===== config.mk =====
export PLATFORM = asap7
export DESIGN_NAME = parallel_adder_pipe_flat
export DESIGN_NICKNAME = d
export VERILOG_FILES = /design/src/rtl/parallel_adder_pipe_if.sv /design/src/rtl/parallel_adder_pipe.sv /design/src/flat_wrapper.sv
export SDC_FILE = /design/constraint.sdc
export NUM_CORES = 1
export LEC_CHECK = 0
export BUFFER_PORTS_ARGS = -buffer_cell BUFx4_ASAP7_75t_R
export CAP_MARGIN = 5
export CELL_PAD_IN_SITES_DETAIL_PLACEMENT = 1
export CELL_PAD_IN_SITES_GLOBAL_PLACEMENT = 1
export CORE_UTILIZATION = 25
export CORNER = BC
export DETAILED_ROUTE_END_ITERATION = 8
export PLACE_DENSITY = 0.49
export RECOVER_POWER = 25
export SETUP_SLACK_MARGIN = 5.0
export SYNTH_ARGS = -nofsm -noshare
export SYNTH_HDL_FRONTEND = slang
export SYNTH_SLANG_ARGS = --single-unit

===== constraint.sdc =====
# times in ps, capacitances in fF
create_clock -name clk -period 300 [get_ports clk]
set_clock_uncertainty 5 [all_clocks]
set_input_delay 15 -clock clk [delete_from_list [all_inputs] [get_ports clk]]
set_output_delay 15 -clock clk [all_outputs]
set_load 1 [all_outputs]

===== src/rtl/parallel_adder_pipe_if.sv =====
// parallel_adder_pipe_if: operand/result valid-ready bus of the pipelined adder.
interface parallel_adder_pipe_if #(parameter int WIDTH = 8);
    logic             in_valid;
    logic             in_ready;
    logic [WIDTH-1:0] A;
    logic [WIDTH-1:0] B;
    logic             Cin;
    logic             op;
    logic             out_valid;
    logic             out_ready;
    logic [WIDTH-1:0] Sum;
    logic             Cout;
    logic             Ovf;
    modport master (
        output in_valid, A, B, Cin, op, out_ready,
        input  in_ready, out_valid, Sum, Cout, Ovf
    );
    modport slave (
        input  in_valid, A, B, Cin, op, out_ready,
        output in_ready, out_valid, Sum, Cout, Ovf
    );
endinterface


===== src/rtl/parallel_adder_pipe.sv =====
// parallel_adder_pipe: add/subtract with the carry chain cut into STAGES registered slices.
module parallel_adder_pipe #(
    parameter int WIDTH  = 8,
    parameter int STAGES = 2
) (
    input logic                   clk,
    input logic                   rst,
    parallel_adder_pipe_if.slave  bus
);
    localparam int CH = WIDTH / STAGES;
    if (WIDTH < 1 || STAGES < 1 || WIDTH % STAGES != 0) begin : g_bad
        $error("parallel_adder_pipe: WIDTH must be a positive multiple of STAGES");
    end
    logic             advance;
    logic [WIDTH-1:0] b_eff;
    logic             c0;
    assign b_eff   = bus.op ? ~bus.B : bus.B;
    assign c0      = bus.op ? ~bus.Cin : bus.Cin;
    assign advance = bus.in_ready;
    for (genvar k = 0; k < STAGES; k++) begin : g_st
        localparam int HI = CH * (k + 1);
        // a_up/b_up: operand bits from slice k upward, still waiting for their stage
        logic [WIDTH-CH*k-1:0] a_up;
        logic [WIDTH-CH*k-1:0] b_up;
        logic [CH-1:0]         s_sl;
        logic                  c_in;
        logic                  c_out;
        logic                  v_in;
        logic [HI-1:0]         s_nx;
        logic                  v;
        logic                  c;
        logic [HI-1:0]         s;
        if (k == 0) begin : g_in
            assign a_up = bus.A;
            assign b_up = b_eff;
            assign c_in = c0;
            assign v_in = bus.in_valid;
            assign s_nx = s_sl;
        end else begin : g_in
            assign a_up = g_st[k-1].g_ab.a;
            assign b_up = g_st[k-1].g_ab.b;
            assign c_in = g_st[k-1].c;
            assign v_in = g_st[k-1].v;
            assign s_nx = {s_sl, g_st[k-1].s};
        end
        assign {c_out, s_sl} = {1'b0, a_up[CH-1:0]} + {1'b0, b_up[CH-1:0]} + {{CH{1'b0}}, c_in};
        always_ff @(posedge clk or negedge rst) begin
            if (!rst) begin
                v <= 1'b0;
                c <= 1'b0;
                s <= '0;
            end else if (advance) begin
                v <= v_in;
                c <= c_out;
                s <= s_nx;
            end
        end
        if (k < STAGES - 1) begin : g_ab
            logic [WIDTH-HI-1:0] a;
            logic [WIDTH-HI-1:0] b;
            always_ff @(posedge clk or negedge rst) begin
                if (!rst) begin
                    a <= '0;
                    b <= '0;
                end else if (advance) begin
                    a <= a_up[WIDTH-CH*k-1:CH];
                    b <= b_up[WIDTH-CH*k-1:CH];
                end
            end
        end
        if (k == STAGES - 1) begin : g_ov
            logic o;
            // carry into the MSB is recovered from the MSB's own sum bit
            always_ff @(posedge clk or negedge rst) begin
                if (!rst) o <= 1'b0;
                else if (advance) o <= c_out ^ (a_up[CH-1] ^ b_up[CH-1] ^ s_sl[CH-1]);
            end
        end
    end
    assign bus.out_valid = g_st[STAGES-1].v;
    assign bus.Sum       = g_st[STAGES-1].s;
    assign bus.Cout      = g_st[STAGES-1].c;
    assign bus.Ovf       = g_st[STAGES-1].g_ov.o;
    assign bus.in_ready  = !bus.out_valid || bus.out_ready;
endmodule


===== src/flat_wrapper.sv =====
// flat-port wrapper written by rule: the top's interface ports become plain ports
module parallel_adder_pipe_flat 
#(
    parameter int WIDTH  = 8,
    parameter int STAGES = 2
)
  (clk, rst, bus_in_valid, bus_A, bus_B, bus_Cin, bus_op, bus_out_ready, bus_in_ready, bus_out_valid, bus_Sum, bus_Cout, bus_Ovf);
  parallel_adder_pipe_if #(.WIDTH(WIDTH)) bus_i ();
  input logic clk;
  input logic rst;
  input wire logic [$bits(bus_i.in_valid)-1:0] bus_in_valid;
  input wire logic [$bits(bus_i.A)-1:0] bus_A;
  input wire logic [$bits(bus_i.B)-1:0] bus_B;
  input wire logic [$bits(bus_i.Cin)-1:0] bus_Cin;
  input wire logic [$bits(bus_i.op)-1:0] bus_op;
  input wire logic [$bits(bus_i.out_ready)-1:0] bus_out_ready;
  output wire logic [$bits(bus_i.in_ready)-1:0] bus_in_ready;
  output wire logic [$bits(bus_i.out_valid)-1:0] bus_out_valid;
  output wire logic [$bits(bus_i.Sum)-1:0] bus_Sum;
  output wire logic [$bits(bus_i.Cout)-1:0] bus_Cout;
  output wire logic [$bits(bus_i.Ovf)-1:0] bus_Ovf;
  assign bus_i.in_valid = bus_in_valid;
  assign bus_i.A = bus_A;
  assign bus_i.B = bus_B;
  assign bus_i.Cin = bus_Cin;
  assign bus_i.op = bus_op;
  assign bus_i.out_ready = bus_out_ready;
  assign bus_in_ready = bus_i.in_ready;
  assign bus_out_valid = bus_i.out_valid;
  assign bus_Sum = bus_i.Sum;
  assign bus_Cout = bus_i.Cout;
  assign bus_Ovf = bus_i.Ovf;
  parallel_adder_pipe #(.WIDTH(WIDTH), .STAGES(STAGES)) u_core (.clk(clk), .rst(rst), .bus(bus_i));
endmodule

===== asap7_excerpts/config.mk =====
# Some lines of asap7/config.mk
# The design's config.mk overrides what is set with ?=.
export DONT_USE_CELLS          = *x1p*_ASAP7* *xp*_ASAP7*
export DONT_USE_CELLS          += SDF* ICG*
export MIN_ROUTING_LAYER       ?= M2
export MIN_CLK_ROUTING_LAYER   ?= M4
export MAX_ROUTING_LAYER       ?= M7

===== asap7_excerpts/tech.lef =====
# Some lines of asap7/lef/asap7_tech_1x_201209.lef
LAYER M2
  TYPE ROUTING ;
  DIRECTION HORIZONTAL ;
  WIDTH 0.018 ;
  PITCH 0.045 0.036 ;
END M2
LAYER M3
  TYPE ROUTING ;
  DIRECTION VERTICAL ;
  PITCH 0.036 ;
  WIDTH 0.018 ;
END M3
LAYER M4
  TYPE ROUTING ;
  DIRECTION HORIZONTAL ;
  PITCH 0.048 ;
  WIDTH 0.024 ;
END M4
LAYER M5
  TYPE ROUTING ;
  DIRECTION VERTICAL ;
  PITCH 0.048 ;
  WIDTH 0.024 ;
END M5
LAYER M6
  TYPE ROUTING ;
  DIRECTION HORIZONTAL ;
  PITCH 0.064 ;
  WIDTH 0.032 ;
END M6
LAYER M7
  TYPE ROUTING ;
  DIRECTION VERTICAL ;
  PITCH 0.064 ;
  WIDTH 0.032 ;
  TYPE ROUTING ;
  DIRECTION VERTICAL ;
END M7
# Some lines of asap7/lef/asap7sc7p5t_28_R_1x_220121a.lef
SITE asap7sc7p5t
  CLASS CORE ;
  SIZE 0.054 BY 0.270 ;
END asap7sc7p5t

===== asap7_excerpts/setRC.tcl =====
# Some lines of asap7/setRC.tcl
# kohm/um and fF/um, for estimates until the routed wires are extracted.
set_layer_rc -layer M2 -resistance 4.62311E-02 -capacitance 1.84542E-01
set_layer_rc -layer M3 -resistance 3.63251E-02 -capacitance 1.53955E-01
set_layer_rc -layer M4 -resistance 2.03083E-02 -capacitance 1.89434E-01
set_layer_rc -layer M5 -resistance 1.93005E-02 -capacitance 1.71593E-01
set_layer_rc -layer M6 -resistance 1.18619E-02 -capacitance 1.76146E-01
set_layer_rc -layer M7 -resistance 1.25311E-02 -capacitance 1.47030E-01
set_wire_rc -signal -resistance 3.23151E-02 -capacitance 1.73323E-01
set_wire_rc -clock -resistance 5.13971E-02 -capacitance 1.44549E-01

===== asap7_excerpts/cells.lib =====
/* An excerpt, not the whole library; the values are those that the flow read. It holds, for a
   selection of cell families, the type with the most total area after synthesis of the first run.
   Some cells of the worst setup path after layout of the first run are included. Some of that
   path's arcs have their delay table, in full. Further tables are examples, with their first few
   index points only. Units and nominal conditions, the same in each file, are given once. Other
   cells, attributes and tables are omitted. */
/* asap7/lib/NLDM/asap7sc7p5t_AO_RVT_FF_nldm_211120.lib.gz */
library (asap7sc7p5t_AO_RVT_FF_nldm_211120) {
  delay_model : table_lookup;
  capacitive_load_unit (1,ff);
  leakage_power_unit : "1pW";
  time_unit : "1ps";
  voltage_unit : "1V";
  nom_temperature : 0;
  nom_voltage : 0.77;
  operating_conditions (PVT_0P77V_0C) {
    process : 1;
    temperature : 0;
    voltage : 0.77;
  }
  cell (AO21x1_ASAP7_75t_R) {
    area : 0.08748;
    leakage_power () {
      value : 82.0151;
    }
    pin (Y) {
      direction : output;
      function : "(A1 * A2) + (B)";
    }
    pin (A1) {
      direction : input;
      capacitance : 0.620008;
    }
    pin (A2) {
      direction : input;
      capacitance : 0.634173;
    }
    pin (B) {
      direction : input;
      capacitance : 0.634463;
    }
  }
}
/* asap7/lib/NLDM/asap7sc7p5t_INVBUF_RVT_FF_nldm_220122.lib.gz */
library (asap7sc7p5t_INVBUF_RVT_FF_nldm_211120) {
  lu_table_template (delay_template_7x7_x1) {
    variable_1 : input_net_transition;
    variable_2 : total_output_net_capacitance;
  }
  cell (BUFx4_ASAP7_75t_R) {
    area : 0.10206;
    pin (Y) {
      direction : output;
      function : "A";
      timing () {
        related_pin : "A";
        timing_sense : positive_unate;
        timing_type : combinational;
        cell_rise (delay_template_7x7_x1) {
          index_1 ("5, 10, 20, 40, 80, 160, 320");
          index_2 ("2.88, 5.76, 11.52, 23.04, 46.08, 92.16, 184.32");
          values ( \
            "17.9418, 20.6091, 25.1072, 33.219, 48.7811, 79.6383, 141.174", \
            "19.4929, 22.2241, 26.7628, 34.855, 50.4022, 81.2992, 142.764", \
            "22.6094, 25.2545, 29.7397, 37.8495, 53.421, 84.278, 145.832", \
            "27.7883, 30.476, 35.002, 43.107, 58.6292, 89.4103, 150.934", \
            "34.7753, 37.6131, 42.2646, 50.5174, 65.9695, 96.7845, 158.318", \
            "43.6238, 46.7362, 51.6279, 59.911, 75.4447, 106.239, 167.872", \
            "54.4614, 57.9455, 63.2893, 71.9323, 87.4687, 118.128, 179.494" \
          );
        }
      }
    }
    pin (A) {
      direction : input;
      capacitance : 0.581966;
    }
  }
  cell (INVx1_ASAP7_75t_R) {
    area : 0.04374;
    leakage_power () {
      value : 32.6162;
    }
    pin (Y) {
      direction : output;
      function : "!A";
    }
    pin (A) {
      direction : input;
      capacitance : 0.683716;
    }
  }
  cell (INVx2_ASAP7_75t_R) {
    area : 0.05832;
    pin (Y) {
      direction : output;
      function : "!A";
      timing () {
        related_pin : "A";
        timing_sense : negative_unate;
        timing_type : combinational;
        cell_rise (delay_template_7x7_x1) {
          index_1 ("5, 10, 20, 40, 80, 160, 320");
          index_2 ("1.44, 2.88, 5.76, 11.52, 23.04, 46.08, 92.16");
          values ( \
            "4.89116, 6.83512, 10.7036, 18.2808, 33.4802, 63.7118, 124.294", \
            "6.27745, 8.52927, 12.3304, 19.9639, 35.1223, 65.3697, 125.889", \
            "8.25895, 11.2629, 15.8389, 23.4689, 38.5453, 68.7406, 129.233", \
            "10.978, 14.9511, 21.1601, 30.3434, 45.7047, 75.9444, 136.188", \
            "14.7425, 20.1642, 28.4331, 40.8575, 59.4439, 89.9515, 150.031", \
            "20.3441, 27.3995, 38.5863, 55.3843, 80.322, 117.479, 178.268", \
            "28.7247, 38.2065, 52.6754, 75.2637, 109.333, 159.068, 234.122" \
          );
        }
      }
    }
    pin (A) {
      direction : input;
      capacitance : 1.32045;
    }
  }
}
/* asap7/lib/NLDM/asap7sc7p5t_SIMPLE_RVT_FF_nldm_211120.lib.gz */
library (asap7sc7p5t_SIMPLE_RVT_FF_nldm_250407) {
  cell (FAx1_ASAP7_75t_R) {
    area : 0.20412;
    cell_leakage_power : 145.43;
    leakage_power () {
      value : 145.43;
    }
    pin (CON) {
      direction : output;
      function : "(!A * !B) + (!A * !CI) + (!B * !CI)";
    }
    pin (SN) {
      direction : output;
      function : "(A * B * !CI) + (A * !B * CI) + (!A * B * CI) + (!A * !B * !CI)";
    }
    pin (A) {
      direction : input;
      capacitance : 2.04328;
    }
    pin (B) {
      direction : input;
      capacitance : 2.24198;
    }
    pin (CI) {
      direction : input;
      capacitance : 1.65129;
    }
  }
  cell (XNOR2x2_ASAP7_75t_R) {
    area : 0.16038;
    cell_leakage_power : 154.365;
    leakage_power () {
      value : 154.365;
    }
    pin (Y) {
      direction : output;
      function : "(A * B) + (!A * !B)";
    }
    pin (A) {
      direction : input;
      capacitance : 1.08224;
    }
    pin (B) {
      direction : input;
      capacitance : 1.01434;
    }
  }
}
/* asap7/lib/NLDM/asap7sc7p5t_SEQ_RVT_FF_nldm_220123.lib */
library (asap7sc7p5t_SEQ_RVT_FF_nldm_220123) {
  lu_table_template (delay_template_7x7) {
    variable_1 : input_net_transition;
    variable_2 : total_output_net_capacitance;
  }
  power_lut_template (passive_power_template_7x1) {
    variable_1 : input_transition_time;
  }
  cell (DFFASRHQNx1_ASAP7_75t_R) {
    area : 0.37908;
    leakage_power () {
      value : 190.671;
    }
    pin (QN) {
      direction : output;
      function : "IQN";
      timing () {
        related_pin : "CLK";
        timing_sense : non_unate;
        timing_type : rising_edge;
        cell_rise (delay_template_7x7) {
          index_1 ("5, 10, 20, 40, 80, 160, 320");
          index_2 ("0.72, 1.44, 2.88, 5.76, 11.52, 23.04, 46.08");
          values ( \
            "36.9439, 40.4758, 46.3054, 55.9834, 72.4464, 103.23, 163.707", \
            "38.459, 42.001, 47.8334, 57.5094, 74.0094, 104.727, 165.441", \
            "41.1668, 44.7092, 50.5411, 60.2201, 76.7139, 107.432, 168.159", \
            "45.1073, 48.6359, 54.4694, 64.1477, 80.6348, 111.372, 172.001", \
            "50.24, 53.786, 59.6159, 69.2883, 85.7843, 116.456, 177.253", \
            "56.9003, 60.432, 66.263, 75.9417, 92.3965, 123.158, 183.723", \
            "64.9872, 68.507, 74.3301, 83.9773, 100.474, 131.281, 191.669" \
          );
        }
      }
    }
    pin (CLK) {
      direction : input;
      capacitance : 0.503152;
      internal_power () {
        when : "(!D * !RESETN * !SETN * !QN)";
        rise_power (passive_power_template_7x1) {
          index_1 ("5, 10");
          values ( \
            "0.3345, 0.32966" \
          );
        }
      }
    }
    pin (D) {
      direction : input;
      capacitance : 0.623429;
    }
    pin (RESETN) {
      direction : input;
      capacitance : 0.802909;
    }
    pin (SETN) {
      direction : input;
      capacitance : 1.16446;
    }
    ff (IQN,IQNN) {
      clear : "!SETN";
      clocked_on : "CLK";
      next_state : "!D";
      preset : "!RESETN";
    }
  }
}

---- Yosys cells after proc, flatten, opt, wreduce, memory -nomap -nowiden ----
Cells that the tools add are included.
word-level totals
  register bits ........................... 25
  input port bits ......................... 22
  output and inout bits ................... 12
  logic and storage cells ................. 22
cells by class
  add/sub/neg operators ................... 4
  muxes and demuxes ....................... 2
  bitwise logic cells ..................... 5
  reduce and logical (&&, ||, !) cells .... 2
operators with widths
  operator          count
  $add 4x4->5       2
  $add 5x1->5       2
  $mux 8            1
  $not 8->8         1
  $xor 1x1->1       3
  $logic_not 1->1   1
  $logic_or 1x1->1  1
  $mux 1            1
  $not 1->1         1

---- Logic depth before layout (Yosys ltp) ----
Gate-level depths: netlist of the first run.
  word-level depth ........................ 4
  mapped depth ............................ 8
  gate-level depth less buffers ........... 8

---- Worst setup path after synthesis of the first run ----
No wires, ideal clock.
  path type ............................... reg2reg
  from .................................... register u_core.g_st[0].g_ab.a[0]
  to ...................................... register u_core.g_st[1].s[7] (netlist: u_core.bus.Sum[7])
  library setup time ...................... 14.6 ps
  data arrival time ....................... 199.8 ps
  required time ........................... 280.4 ps
  slack ................................... 80.6 ps
  cell stages (with the launch flop) ...... 9
  buffers on the path ..................... 0
  period minus slack after synthesis ...... 219.4 ps
  cells stage by stage .................... DFFASRHQNx1 > INVx1 > FAx1 > MAJx2 > MAJx2 > INVx1 > FAx1 > NAND2x1 > OA21x2
between the ends
  word-level cells in the longest chain between the ends .. 2
RTL lines
  item                    RTL line                   RTL
  from (decl)             parallel_adder_pipe.sv:59  logic [WIDTH-HI-1:0] a;
  from (signal assigned)  parallel_adder_pipe.sv:66  a <= a_up[WIDTH-CH*k-1:CH];
  $add 4x4->5             parallel_adder_pipe.sv:46  assign {c_out, s_sl} = {1'b0, a_up[CH-1:0]} + {1'b0, b_up[CH-1:0]} + {{CH{1'b0}}, c_in};
  $add 5x1->5             parallel_adder_pipe.sv:46
  to (signal assigned)    parallel_adder_pipe.sv:55  s <= s_nx;
  to (decl)               parallel_adder_pipe.sv:32  logic [HI-1:0] s;
No other way between the ends.
A chain may end at the register's enable or synchronous reset.

---- Final worst setup path of the first run ----
  from .................................... register u_core.g_st[1].v (netlist: u_core.bus.out_valid)
  to ...................................... output bus_in_ready
between the ends
  word-level cells in the longest chain between the ends .. 2
RTL lines
  item                    RTL line                   RTL
  from (decl)             parallel_adder_pipe.sv:30  logic v;
  from (signal assigned)  parallel_adder_pipe.sv:53  v <= v_in;
  $logic_not 1->1         parallel_adder_pipe.sv:84  assign bus.in_ready = !bus.out_valid || bus.out_ready;
  $logic_or 1x1->1        parallel_adder_pipe.sv:84
  to (decl)               flat_wrapper.sv:17         output wire logic [$bits(bus_i.in_ready)-1:0] bus_in_ready;
No other way between the ends.

---- The excerpt's cells in the synthesized netlist of the first run ----
instances and area
  cell type         count  area of all instances (um^2)
  DFFASRHQNx1       25     9.477
  AO21x1            16     1.400
  FAx1              6      1.225
  XNOR2x2           7      1.123
  INVx1             20     0.875
  INVx2             1      0.058
  other types (17)  58     5.978
  total             133    20.135

---- Worst setup path after layout of the first run, arc by arc ----
Extracted parasitics: loads include the wires, and delays are computed at the effective capacitance, not at the whole load.
launch
  path type ............................... reg2out
  clock arrival at the launching flip-flop .. 36.5 ps
arcs
  cell type    timing arc  edges         input wire delay (ps)  slew at the input (ps)  output load (fF)  cell delay (ps)
  DFFASRHQNx1  CLK -> QN   rise -> rise  0.0                    30.9                    2.57              51.4
  NOR2x1       A -> Y      rise -> fall  0.2                    25.7                    9.66              34.1
  INVx2        A -> Y      fall -> rise  0.3                    56.2                    36.22             65.1
  BUFx4        A -> Y      rise -> rise  5.9                    123.0                   1.12              37.7
at the end point
  data arrival time ....................... 231.2 ps
  required time ........................... 280.0 ps
  slack ................................... 48.8 ps

==> results by group, run 1 <==
Drt
  – Residual antenna-violating net count after detailed routing: 0
  – Per-cell routed wire length: 1.36 um
  – Via/cell ratio: 4.76
  – First-pass detailed-route iteration total: 3
  – Count of routing violations after the opening detailed-route iteration: 49
  – Routed Wire Length: 361 um
  – Vias: 1261
  – Post-detailed-route DRC marker count: 0

Clocking
  – Clock slew at the register clock pins of the worst setup and hold paths: 31 ps
  – Clock root buffer master: BUFx2_ASAP7_75t_R
  – CTS Sinks: 25
  – Resized cells post-CTS: 0
  – Clock buffer count from CTS: 3
  – Setup Buffers After CTS: 0
  – Clock insertion delay at the later pin of the skew report: 37 ps
  – H-Tree Depth: 1
  – CTS tree: built
  – Hold-fix buffers, CTS: 13
  – Worst-case clock buffer depth: 2

Pwr
  – Switching fraction of total power: between 30% and 40%
  – Reported net switching power: 139 uW
  – Power density over the cells: about 16000 nW/um^2
  – Sequential share of power: 41.1%
  – Combinational share of power: 46.2%
  – Clock network fraction of total power: 12.7%
  – Internal cell power: 302 uW
  – Worst VDD drop: 2260 uV
  – Leakage dissipation: around 0.014 uW

Timing
  – RSZ-0062 raised after global routing: false
  – Slew HR: 61.0%
  – Setup violation total in the final timing report: 0
  – Achievable clock frequency: 3980 MHz
  – Slew at the pin with the worst max-slew slack: 125 ps
  – Final critical-path required period: 251 ps
  – Final worst-path cycle share: 83.7%
  – Pins over their slew limit: 0
  – Setup_tns: 0 ps
  – Setup slack after layout: 48.8 ps
  – Final Hold Vio Count: 0

Synth
  – Mapped Area: 20.1 sq um
  – Number of library cell types mapped by synthesis: 23
  – Yosys warning total: 1
  – Mean area per synthesized cell: 0.151 sq um
  – Number of standard cells after synthesis: 133
  – Proportion of synthesized chip area in sequential cells: 47.1%
  – Register bit count reported by yosys: 25

Worst setup path
  – Setup CP Type: flip-flop to primary output
  – Category of cells accounting for the largest share of critical-path delay: buffers and inverters
  – Worst path slowest cell: INVx2_ASAP7_75t_R
  – Signal arrival time at the worst endpoint: 231 ps
  – Count of buffer and inverter cells on the critical path: 2
  – Data required time of the worst path: 280 ps
  – Delay of the slowest critical-path stage: between 60 and 70 ps
  – Worst Setup End Kind: primary output
  – Largest fanout on the critical path: 39
  – Cells traversed along the worst timing path: NOR2x1 > INVx2 > BUFx4
  – Crit start category: flip-flop

Min path
  – Worst min-delay path category: input pin to flip-flop

Floorplanning
  – Core Footprint: 77.0 sq um
  – Die Y-Extent: 11.0 um
  – Die area: 120 sq um
  – Top-Level Pins: 34
  – Placement Rows: 32
  – Initial cell density of the core: around a quarter
  – Die outline width: about 11 um

GRT
  – Largest net degree at the start of global routing: 40
  – Global-route wire length before repair: slightly above 600 um
  – Vias in the first global route: 1381
  – Global-route usage over all layers: 3.89%
  – Total grt overflow: 0

Finish
  – Synth-to-Final Area Change: 34.4%
  – Layout Nets: 230
  – Share of the core filled with cells in the final layout: 35.2%
  – Fraction of layout cells with a size suffix above 1: 42.8%
  – Antenna cell count: 0

Status
  – Status: complete, no violations

Placed design
  – DP Worst Slack: a little over 70 ps
  – HPWL after DPL: 281 um
  – Count of buffers inserted at the top-level ports: 33
  – GPL Wtd Cong: 0.494

Job
  – Max-cap check violation count: 0
-- area by class of cell --
type / instances / area, sq um
Clock buffer: 4 / 0.292
Fill cell: 475 / 49.9
Inverter: 21 / 0.933
Multi-Input combinational cell: 80 / 9.08
Sequential cell: 25 / 9.48
Tap cell: 64 / 1.87
Tie cell: 25 / 1.09
Timing Repair Buffer: 46 / 4.32
-- per-stage QoR --
step	hold slack [ps]	area [sq um]	power (uW)	cells
floorplan	-6.90	21.2	326	157
global placement	18.5	25.8	387	248
detailed placement	18.9	25.8	389	248
CTS	1.38	27.1	447	265
global route	0.542	27.1	460	265
finish	2.39	27.1	441	265
-- power groups by stage --
stage                     clock network [uW]  registers, uW  logic (uW)
after floorplan                            0            183         143
after global placement                     0            185         202
after detailed placement                   0            186         203
after CTS                               58.1            182         207
after global routing                    61.4            184         215
final                                   56.2            181         204
-- cells in the final DEF (no fill, tap or decap), drive strengths merged, types with 2 or more instances in the layout --
master	netlist	routed
AND2	9	9
AO21	17	17
BUF	6	50
DFFASRHQN	25	25
FA	6	6
INV	21	21
MAJ	3	3
NAND2	10	10
NOR2	8	8
OA21	7	7
OR2	2	2
TIEHI	1	25
XNOR2	7	7
XOR2	7	7
-- layer usage --
layer  track usage (%)  wire [um]  share of wire, %  up-vias
M5                2.26         25               6.9        0
M2                7.91        142                39      695
M1                   -          -                 -      499
M6                   0          0                 0        0
M7                   0          0                 0        -
M3                7.71        172                48       48
M4                1.16         21               5.8       19
-- cells in the mapped netlist (all sizes together) --
cell	n	area, sq um
MAJ	3	0.394
XNOR2	7	1.12
OR3	1	0.0875
NOR2	8	0.700
OA21	7	0.714
NAND2	10	0.875
AOI21	1	0.117
DFFASRHQN	25	9.48
OAI21	1	0.117
INV	21	0.933
BUF	6	0.598
AO22	1	0.131
TIEHI	1	0.0437
AO21	17	1.50
AND2	9	0.787
XOR2	7	1.14
OR2	2	0.175
FA	6	1.22
-- final timing paths --
| check | start | to | cells past startpoint | slack, ps |
|---|---|---|---|---|
| worst min-delay path | bus_out_ready | u_core.g_st[0].s[2]$_DFFE_PN0P_ | 4 | 2 |
| worst max register to register | u_core.g_st[0].g_ab.a[0]$_DFFE_PN0P_ | u_core.bus.Sum[7]$_DFFE_PN0P_ | 8 | 70 |
| worst min register to register | u_core.g_st[0].v$_DFFE_PN0P_ | u_core.bus.out_valid$_DFFE_PN0P_ | 1 | 34 |
| max in group asynchronous | rst | u_core.g_st[0].g_ab.a[2]$_DFFE_PN0P_ | 3 | 261 |
| min in group asynchronous | rst | u_core.g_st[0].v$_DFFE_PN0P_ | 3 | 6 |
| worst max-delay path | u_core.bus.out_valid$_DFFE_PN0P_ | bus_in_ready | 3 | 49 |
-- logic make-up (layout without fill, tap and decap cells) --
family / after synthesis / after routing / synth area share [%]
buffers and inverters: 27 / 71 / 7.60
flip-flops: 25 / 25 / 47.1
AO/OA/AOI/OAI: 27 / 27 / 12.8
adder cells (fa/ha/maj): 9 / 9 / 8.04
AND/OR/NAND/NOR: 30 / 30 / 13.0
XOR/XNOR: 14 / 14 / 11.2
other: 1 / 25 / 0.217
-- flip-flops by register name (all words and copies together), names as in the netlist --
| name | cells |
|---|---|
| u_core.g_st.c | 1 |
| u_core.bus.Cout | 1 |
| u_core.bus.out_valid | 1 |
| u_core.g_st.v | 1 |
| u_core.g_st.s | 4 |
| u_core.bus.Sum | 8 |
| u_core.g_st.g_ab.a | 4 |
| u_core.g_st.g_ab.b | 4 |
| u_core.bus.Ovf | 1 |
-- worst min-delay path: stages --
cell,delay (ps)
BUFx2_ASAP7_75t_R,10
BUFx4_ASAP7_75t_R,17
OR3x1_ASAP7_75t_R,12
OAI21x1_ASAP7_75t_R,5
No activity file was read; power rests on OpenSTA's default activity.
==> run 2, diff against run 1 <==
--- a/config.mk
+++ b/config.mk
@@ -12,7 +12,7 @@
 export CORE_UTILIZATION = 25
 export CORNER = BC
 export DETAILED_ROUTE_END_ITERATION = 8
-export PLACE_DENSITY = 0.49
+export PLACE_DENSITY = 0.51
 export RECOVER_POWER = 25
 export SETUP_SLACK_MARGIN = 5.0
 export SYNTH_ARGS = -nofsm -noshare
==> constraint.sdc (replaced) <==
# times in ps, capacitances in fF
create_clock -name clk -period 220 [get_ports clk]
set_clock_uncertainty 5 [all_clocks]
set_input_delay 11 -clock clk [delete_from_list [all_inputs] [get_ports clk]]
set_output_delay 11 -clock clk [all_outputs]
set_load 1 [all_outputs]
==> run 2 against run 1 <==
Net effect:
- wire length increased by 0.83%
- first-iteration DRC count decreased by 31%
- largest power group unchanged
- count of clock-buffer cells in the layout unchanged
- die area unchanged
- critical endpoint is now u_core.bus.Sum[7]$_DFFE_PN0P_
- final cell count increased by 4.5%
- critical path type is now flip-flop to flip-flop
- worst hold slack improved by 1.5 ps
==> results by group, run 2 (synthesis results as in run 1) <==
Worst setup path
  – Setup CP Type: flip-flop to flip-flop (was flip-flop to primary output)
  – Termination of the worst setup path: u_core.bus.Sum[7]$_DFFE_PN0P_ (was bus_in_ready)
  – Delay of the slowest critical-path stage: 46 ps (was 65 ps)
  – Crit start category: flip-flop (unchanged)
  – Worst R2R End: u_core.bus.Sum[7]$_DFFE_PN0P_ (unchanged)
  – R2R depth: 8 (unchanged)
  – Signal arrival time at the worst endpoint: 237 ps (was 231 ps)
  – Worst path slowest cell: DFFASRHQNx1_ASAP7_75t_R (was INVx2_ASAP7_75t_R)
  – Startpoint of the lowest-slack register-to-register path: u_core.g_st[0].g_ab.a[0]$_DFFE_PN0P_ (unchanged)
  – Worst Setup End Kind: flip-flop (was primary output)
  – Start point of the critical path: u_core.g_st[0].g_ab.a[0]$_DFFE_PN0P_ (was u_core.bus.out_valid$_DFFE_PN0P_)
  – Cells traversed along the worst timing path: INVx2 > FAx1 > MAJx2 > MAJx2 > INVx2 > FAx1 > NAND2x1 > OA21x2 (was NOR2x1 > INVx2 > BUFx4)
  – FF-to-FF setup slack: 3 ps (was 70 ps)
  – Largest fanout on the critical path: 2 (was 39)
  – Data required time of the worst path: 240 ps (was 280 ps)

Floorplanning
  – Die outline width: 11.0 um (unchanged)
  – Die area: 120 sq um (unchanged)
  – Placement Rows: 32 (unchanged)
  – Top-Level Pins: 34 (unchanged)
  – Core Footprint: 77.0 sq um (unchanged)
  – Die Y-Extent: 11.0 um (unchanged)
  – Initial cell density of the core: 26.2% (unchanged)

Drt
  – Post-detailed-route DRC marker count: 0 (unchanged)
  – Wire length on M2: 143 um (was 142 um)
  – First-pass detailed-route iteration total: 2 (was 3)
  – Via/cell ratio: 4.73 (was 4.76)
  – Routed Wire Length: 364 um (was 361 um)
  – Vias: 1310 (was 1261)
  – Per-cell routed wire length: 1.31 um (was 1.36 um)
  – Detail Route M4 WL: 24 um (was 21 um)
  – Count of routing violations after the opening detailed-route iteration: 34 (was 49)
  – Top routing layer in use: M5 (unchanged)
  – Routed length on M3: 171 um (was 172 um)
  – Residual antenna-violating net count after detailed routing: 0 (unchanged)

Finish
  – Synth-to-Final Area Change: 39.8% (was 34.4%)
  – Filler-free cell count of the finished design: 277 (was 265)
  – Antenna cell count: 0 (unchanged)
  – FILL cells: 475 (unchanged)
  – Most common cell after layout, fill and taps aside: BUFx4_ASAP7_75t_R (unchanged)
  – Commonest cells after routing, fill and taps aside: BUFx4_ASAP7_75t_R (33), DFFASRHQNx1_ASAP7_75t_R (25), TIEHIx1_ASAP7_75t_R (25) (unchanged)
  – Multi-input combinational cell area: 9.08 sq um (unchanged)
  – Share of the core filled with cells in the final layout: 36.6% (was 35.2%)
  – Layout Nets: 242 (was 230)
  – Max reg flops: 8 (unchanged)
  – Fraction of layout cells with a size suffix above 1: 47.4% (was 42.8%)
  – Reg area: 9.48 sq um (unchanged)

Pwr
  – Clock network fraction of total power: 12.3% (was 12.7%)
  – Internal cell power: 422 uW (was 302 uW)
  – Power density over the cells: 21800 nW/um^2 (was 16300 nW/um^2)
  – Leakage dissipation: 0.0145 uW (was 0.0136 uW)
  – Sequential share of power: 40.0% (was 41.1%)
  – Worst VDD drop: 3700 uV (was 2260 uV)
  – Combinational share of power: 47.8% (was 46.2%)
  – Switching fraction of total power: 31.3% (was 31.6%)
  – Reported net switching power: 193 uW (was 139 uW)

Min path
  – Worst min-delay path category: input pin to async pin (was input pin to flip-flop)

Timing
  – RSZ-0062 raised after global routing: true (was false)
  – Slew at the pin with the worst max-slew slack: 80.3 ps (was 125 ps)
  – Setup violation total in the final timing report: 0 (unchanged)
  – Final Hold Vio Count: 0 (unchanged)
  – Final worst-path cycle share: around 100%
  – Pins over their slew limit: 0 (unchanged)
  – Achievable clock frequency: ~4600 MHz
  – Slew HR: 74.9% (was 61.0%)
  – Final critical-path required period: roughly 220 ps

Placed design
  – Number of cells in the design after placement: 256 (was 248)
  – HPWL after DPL: 295 um (was 281 um)
  – GPL Wtd Cong: 0.494 (about the same)
  – Count of buffers inserted at the top-level ports: 33 (unchanged)

Job
  – Max-cap check violation count: 0 (unchanged)

Status
  – Status: complete, no violations (unchanged)

Clocking
  – CTS Sinks: 25 (unchanged)
  – Clock buffer count from CTS: 3 (unchanged)
  – Worst-case clock buffer depth: 2 (unchanged)
  – Clock insertion delay at the later pin of the skew report: 36 ps (was 37 ps)
  – H-Tree Depth: 1 (unchanged)
  – Clock slew at the register clock pins of the worst setup and hold paths: 30 ps (was 31 ps)
  – CTS tree: built (unchanged)
  – Clock root buffer master: BUFx2_ASAP7_75t_R (unchanged)
  – Setup Buffers After CTS: 0 (unchanged)

GRT
  – Total grt overflow: 0 (unchanged)
  – Global-route wire length before repair: 609 um (was 613 um)
  – Vias in the first global route: 1380 (was 1381)
  – Largest net degree at the start of global routing: 26 (was 40)
  – Global-route usage over all layers: 3.87% (was 3.89%)
==> run 2: cell count changes in the layout (fill, tap and decap cells not counted), sizes merged <==
cell / change
BUF: +12
==> run 2: how the worst min path moves through the flow <==
stage,startpoint,end,slack [ps],cells past startpoint
after CTS,rst,u_core.g_st[0].v$_DFFE_PN0P_,4,3
after global routing,rst,u_core.g_st[0].v$_DFFE_PN0P_,4,3
final,rst,u_core.g_st[0].v$_DFFE_PN0P_,4,3
after floorplan,rst,u_core.bus.Cout$_DFFE_PN0P_,-11,0
after global placement,rst,u_core.g_st[0].s[0]$_DFFE_PN0P_,14,1
after detailed placement,rst,u_core.g_st[0].v$_DFFE_PN0P_,15,1
==> run 2: power groups by stage <==
stage / clock network (uW) / logic, uW / registers (uW)
after floorplan: 0 / 195 / 250
after global placement: 0 / 289 / 251
after detailed placement: 0 / 291 / 251
after CTS: 78.8 / 298 / 247
after global routing: 84.3 / 310 / 249
final: 75.4 / 294 / 246
==> run 2: layout make-up <==
type,count,area share (%)
Multi-Input combinational cell,80,32.3
Timing Repair Buffer,58,19.1
Inverter,21,3.47
Tap cell,64,6.63
Tie cell,25,3.88
Sequential cell,25,33.7
Clock buffer,4,1.04
==> run 2: per-layer routing <==
metal	up-vias	GRT usage [%]
M7	-	0
M1	524	-
M5	0	2.40
M3	49	7.36
M4	20	1.26
M6	0	0
M2	717	8.04
==> run 2: stage by stage <==
step                setup WS [ps]  power (uW)  setup TNS (ps)  hold slack [ps]  cell area [sq um]
global placement             5.74         540               0             14.5               26.6
detailed placement           1.24         542               0             14.7               26.6
finish                       3.07         615               0             3.94               28.2
floorplan                   0.572         445               0            -10.9               21.2
CTS                          1.73         624               0             3.77               28.2
global route                -5.08         643           -5.08             4.05               28.2
==> run 2: worst max-delay path: cells and delay by family, from the launching register on <==
family / cells / cell delay, ps
and+or+nand+nor: 1 / 12
adders and majority gates: 4 / 109
buffers and inverters: 2 / 16
DFF: 1 / 46
AOI/OAI and AO/OA: 1 / 16
==> run 2: what timing repair did <==
item	in CTS	in global routing
hold endpoints to repair	34	0
gates resized for setup	3	0
pin swaps	3	1
setup endpoints to repair	1	1
hold buffers	17	0
==> run 3, diff against run 2 <==
--- a/config.mk
+++ b/config.mk
@@ -9,6 +9,7 @@
 export CAP_MARGIN = 5
 export CELL_PAD_IN_SITES_DETAIL_PLACEMENT = 1
 export CELL_PAD_IN_SITES_GLOBAL_PLACEMENT = 1
+export CORE_MARGIN = 0.5
 export CORE_UTILIZATION = 25
 export CORNER = BC
 export DETAILED_ROUTE_END_ITERATION = 8
==> run 3 against run 2 <==
Net effect:
- non-clock buffer count grew 1
- critical path depth is the same
- final cell count grew 1.1%
- first-iteration DRC count grew 44%
- highest routed layer unchanged
- largest power group unchanged
- sequential power is essentially flat
==> results by group, run 3 (synthesis results as in run 1) <==
Status
  – Status: complete, no violations (unchanged)

Drt
  – Routed length on M3: 171 um (unchanged)
  – Routed Wire Length: 343 um (was 364 um)
  – Post-detailed-route DRC marker count: 0 (unchanged)
  – Per-cell routed wire length: 1.23 um (was 1.31 um)
  – Top routing layer in use: M5 (unchanged)
  – Count of routing violations after the opening detailed-route iteration: 49 (was 34)
  – Wire length on M2: 140 um (was 143 um)
  – Via/cell ratio: 4.63 (was 4.73)
  – Residual antenna-violating net count after detailed routing: 0 (unchanged)
  – Vias: 1296 (was 1310)
  – Detail Route M4 WL: 17 um (was 24 um)
  – First-pass detailed-route iteration total: 2 (unchanged)

Pwr
  – Sequential share of power: 39.6% (was 40.0%)
  – Combinational share of power: 47.7% (was 47.8%)
  – Reported net switching power: 197 uW (was 193 uW)
  – Leakage dissipation: 0.0146 uW (was 0.0145 uW)
  – Power density over the cells: 21900 nW/um^2 (was 21800 nW/um^2)
  – Switching fraction of total power: 31.8% (was 31.3%)
  – Internal cell power: 422 uW (about the same)
  – Worst VDD drop: 3110 uV (was 3700 uV)
  – Clock network fraction of total power: 12.8% (was 12.3%)

Timing
  – Slew HR: 74.3% (was 74.9%)
  – Final critical-path required period: 212 ps (was 217 ps)
  – Setup slack after layout: 8.15 ps (was 3.07 ps)
  – Achievable clock frequency: 4720 MHz (was 4610 MHz)
  – Final worst-path cycle share: 96.3% (was 98.6%)
  – RSZ-0062 raised after global routing: true (unchanged)
  – Final Hold Vio Count: 0 (unchanged)
  – Setup violation total in the final timing report: 0 (unchanged)
  – Pins over their slew limit: 0 (unchanged)
  – Slew at the pin with the worst max-slew slack: 82.3 ps (was 80.3 ps)

GRT
  – Global-route wire length before repair: 597 um (was 609 um)
  – Global-route usage over all layers: 4.65% (was 3.87%)
  – Largest net degree at the start of global routing: 26 (unchanged)
  – Total grt overflow: 0 (unchanged)
  – Vias in the first global route: 1417 (was 1380)

Placed design
  – Count of buffers inserted at the top-level ports: 33 (unchanged)
  – GPL Wtd Cong: 0.499 (was 0.494)
  – DP Worst Slack: 1.61 ps (was 1.24 ps)
  – HPWL after DPL: 269 um (was 295 um)

Finish
  – Fraction of layout cells with a size suffix above 1: 48.1% (was 47.4%)
  – Synth-to-Final Area Change: 40.6% (was 39.8%)
  – Share of the core filled with cells in the final layout: 35.6% (was 36.6%)
  – Antenna cell count: 0 (unchanged)
  – Max reg flops: 8 (unchanged)
  – Layout Nets: 243 (was 242)
  – Most common cell after layout, fill and taps aside: BUFx4_ASAP7_75t_R (unchanged)
  – Commonest cells after routing, fill and taps aside: BUFx4_ASAP7_75t_R (33), DFFASRHQNx1_ASAP7_75t_R (25), TIEHIx1_ASAP7_75t_R (25) (unchanged)

Floorplanning
  – Die Y-Extent: 9.97 um (was 11.0 um)
  – Placement Rows: 33 (was 32)
  – Top-Level Pins: 34 (unchanged)
  – Die outline width: 9.97 um (was 11.0 um)
  – Core Footprint: 79.4 sq um (was 77.0 sq um)
  – Initial cell density of the core: 25.4% (was 26.2%)
  – Die area: 99.5 sq um (was 120 sq um)

Worst setup path
  – Worst Setup End Kind: flip-flop (unchanged)
  – Setup CP Type: flip-flop to flip-flop (unchanged)
  – Largest fanout on the critical path: 2 (unchanged)
  – Startpoint of the lowest-slack register-to-register path: u_core.g_st[0].g_ab.b[0]$_DFFE_PN0P_ (was u_core.g_st[0].g_ab.a[0]$_DFFE_PN0P_)
  – Signal arrival time at the worst endpoint: 237 ps (about the same)
  – R2R depth: 8 (unchanged)
  – Data required time of the worst path: 245 ps (was 240 ps)
  – FF-to-FF setup slack: 8 ps (was 3 ps)
  – Worst path slowest cell: DFFASRHQNx1_ASAP7_75t_R (unchanged)
  – Termination of the worst setup path: u_core.bus.Ovf$_DFFE_PN0P_ (was u_core.bus.Sum[7]$_DFFE_PN0P_)
  – Crit start category: flip-flop (unchanged)
  – Cells traversed along the worst timing path: INVx2 > FAx1 > MAJx2 > MAJx2 > INVx2 > FAx1 > XOR2x2 > AO21x2 (was INVx2 > FAx1 > MAJx2 > MAJx2 > INVx2 > FAx1 > NAND2x1 > OA21x2)
  – Delay of the slowest critical-path stage: 47 ps (was 46 ps)
  – Worst R2R End: u_core.bus.Ovf$_DFFE_PN0P_ (was u_core.bus.Sum[7]$_DFFE_PN0P_)
  – Start point of the critical path: u_core.g_st[0].g_ab.b[0]$_DFFE_PN0P_ (was u_core.g_st[0].g_ab.a[0]$_DFFE_PN0P_)

Clocking
  – Clock insertion delay at the later pin of the skew report: 38 ps (was 36 ps)
  – Clock root buffer master: BUFx2_ASAP7_75t_R (unchanged)
  – Clock buffer count from CTS: 3 (unchanged)
  – CTS Sinks: 25 (unchanged)
  – Worst-case clock buffer depth: 2 (unchanged)
  – CTS tree: built (unchanged)
  – Clock slew at the register clock pins of the worst setup and hold paths: 35 ps (was 30 ps)
  – H-Tree Depth: 1 (unchanged)

Min path
  – Worst min-delay path category: input pin to async pin (unchanged)

Job
  – Max-cap check violation count: 0 (unchanged)
[run 3: timing repair]
item | CTS | global route
resized for setup | 1 | 3
hold buffers | 17 | 0
setup buffers | 0 | 1
endpoints found under the hold margin | 35 | 0
pin swaps | 3 | 2
endpoints found under the setup margin | 1 | 3
[run 3: critical path, delay by kind of cell (launching register included)]
family                     cells  cell delay, ps
adders and majority gates      4              88
DFF                            1              47
xor gates and xnor gates       1              32
buffers and inverters          2              16
AOI/OAI and AO/OA              1              15
[run 3: area by class of cell]
class                           instances  area, sq um
Clock buffer                            3        0.219
Timing Repair Buffer                   59         5.45
Multi-Input combinational cell         80         9.07
Tap cell                               66         1.92
Inverter                               21        0.977
Clock inverter                          1       0.0875
Fill cell                             480         51.1
Tie cell                               25         1.09
Sequential cell                        25         9.48
[run 3: per-layer routing]
metal / global-route usage [%] / vias up
M1: - / 527
M2: 10.0 / 709
M3: 9.46 / 42
M4: 1.11 / 18
M5: 2.05 / 0
M6: 0 / 0
M7: 0 / -
[run 3: worst min path at each step]
stage / from / end / slack [ps] / depth (start not counted)
2_1_floorplan: rst / u_core.bus.Cout$_DFFE_PN0P_ / -11 / 0
3_5_place_dp: rst / u_core.bus.Sum[6]$_DFFE_PN0P_ / 15 / 1
5_1_grt: bus_A[3] / u_core.g_st[0].s[3]$_DFFE_PN0P_ / 2 / 4
3_3_place_gp: rst / u_core.bus.Sum[6]$_DFFE_PN0P_ / 15 / 1
6_report: rst / u_core.bus.Sum[6]$_DFFE_PN0P_ / 0.8 / 3
4_1_cts: rst / u_core.bus.Sum[6]$_DFFE_PN0P_ / 2 / 3
[run 3: power by group through the flow]
stage               clock [uW]  combinational, uW  sequential [uW]
floorplan                    0                195              250
global placement             0                288              250
detailed placement           0                290              250
CTS                       81.8                297              246
global route              86.0                311              248
finish                    79.2                295              245
[run 3: stage by stage]
stage	instance area, sq um	power (uW)	cells	hold WS [ps]	TNS, ps
floorplan	21.2	445	157	-10.9	0
global placement	26.6	538	258	14.9	0
detailed placement	26.6	540	258	15.4	0
CTS	28.2	624	279	2.20	0
global route	28.3	645	280	1.83	-0.422
finish	28.3	620	280	0.843	0
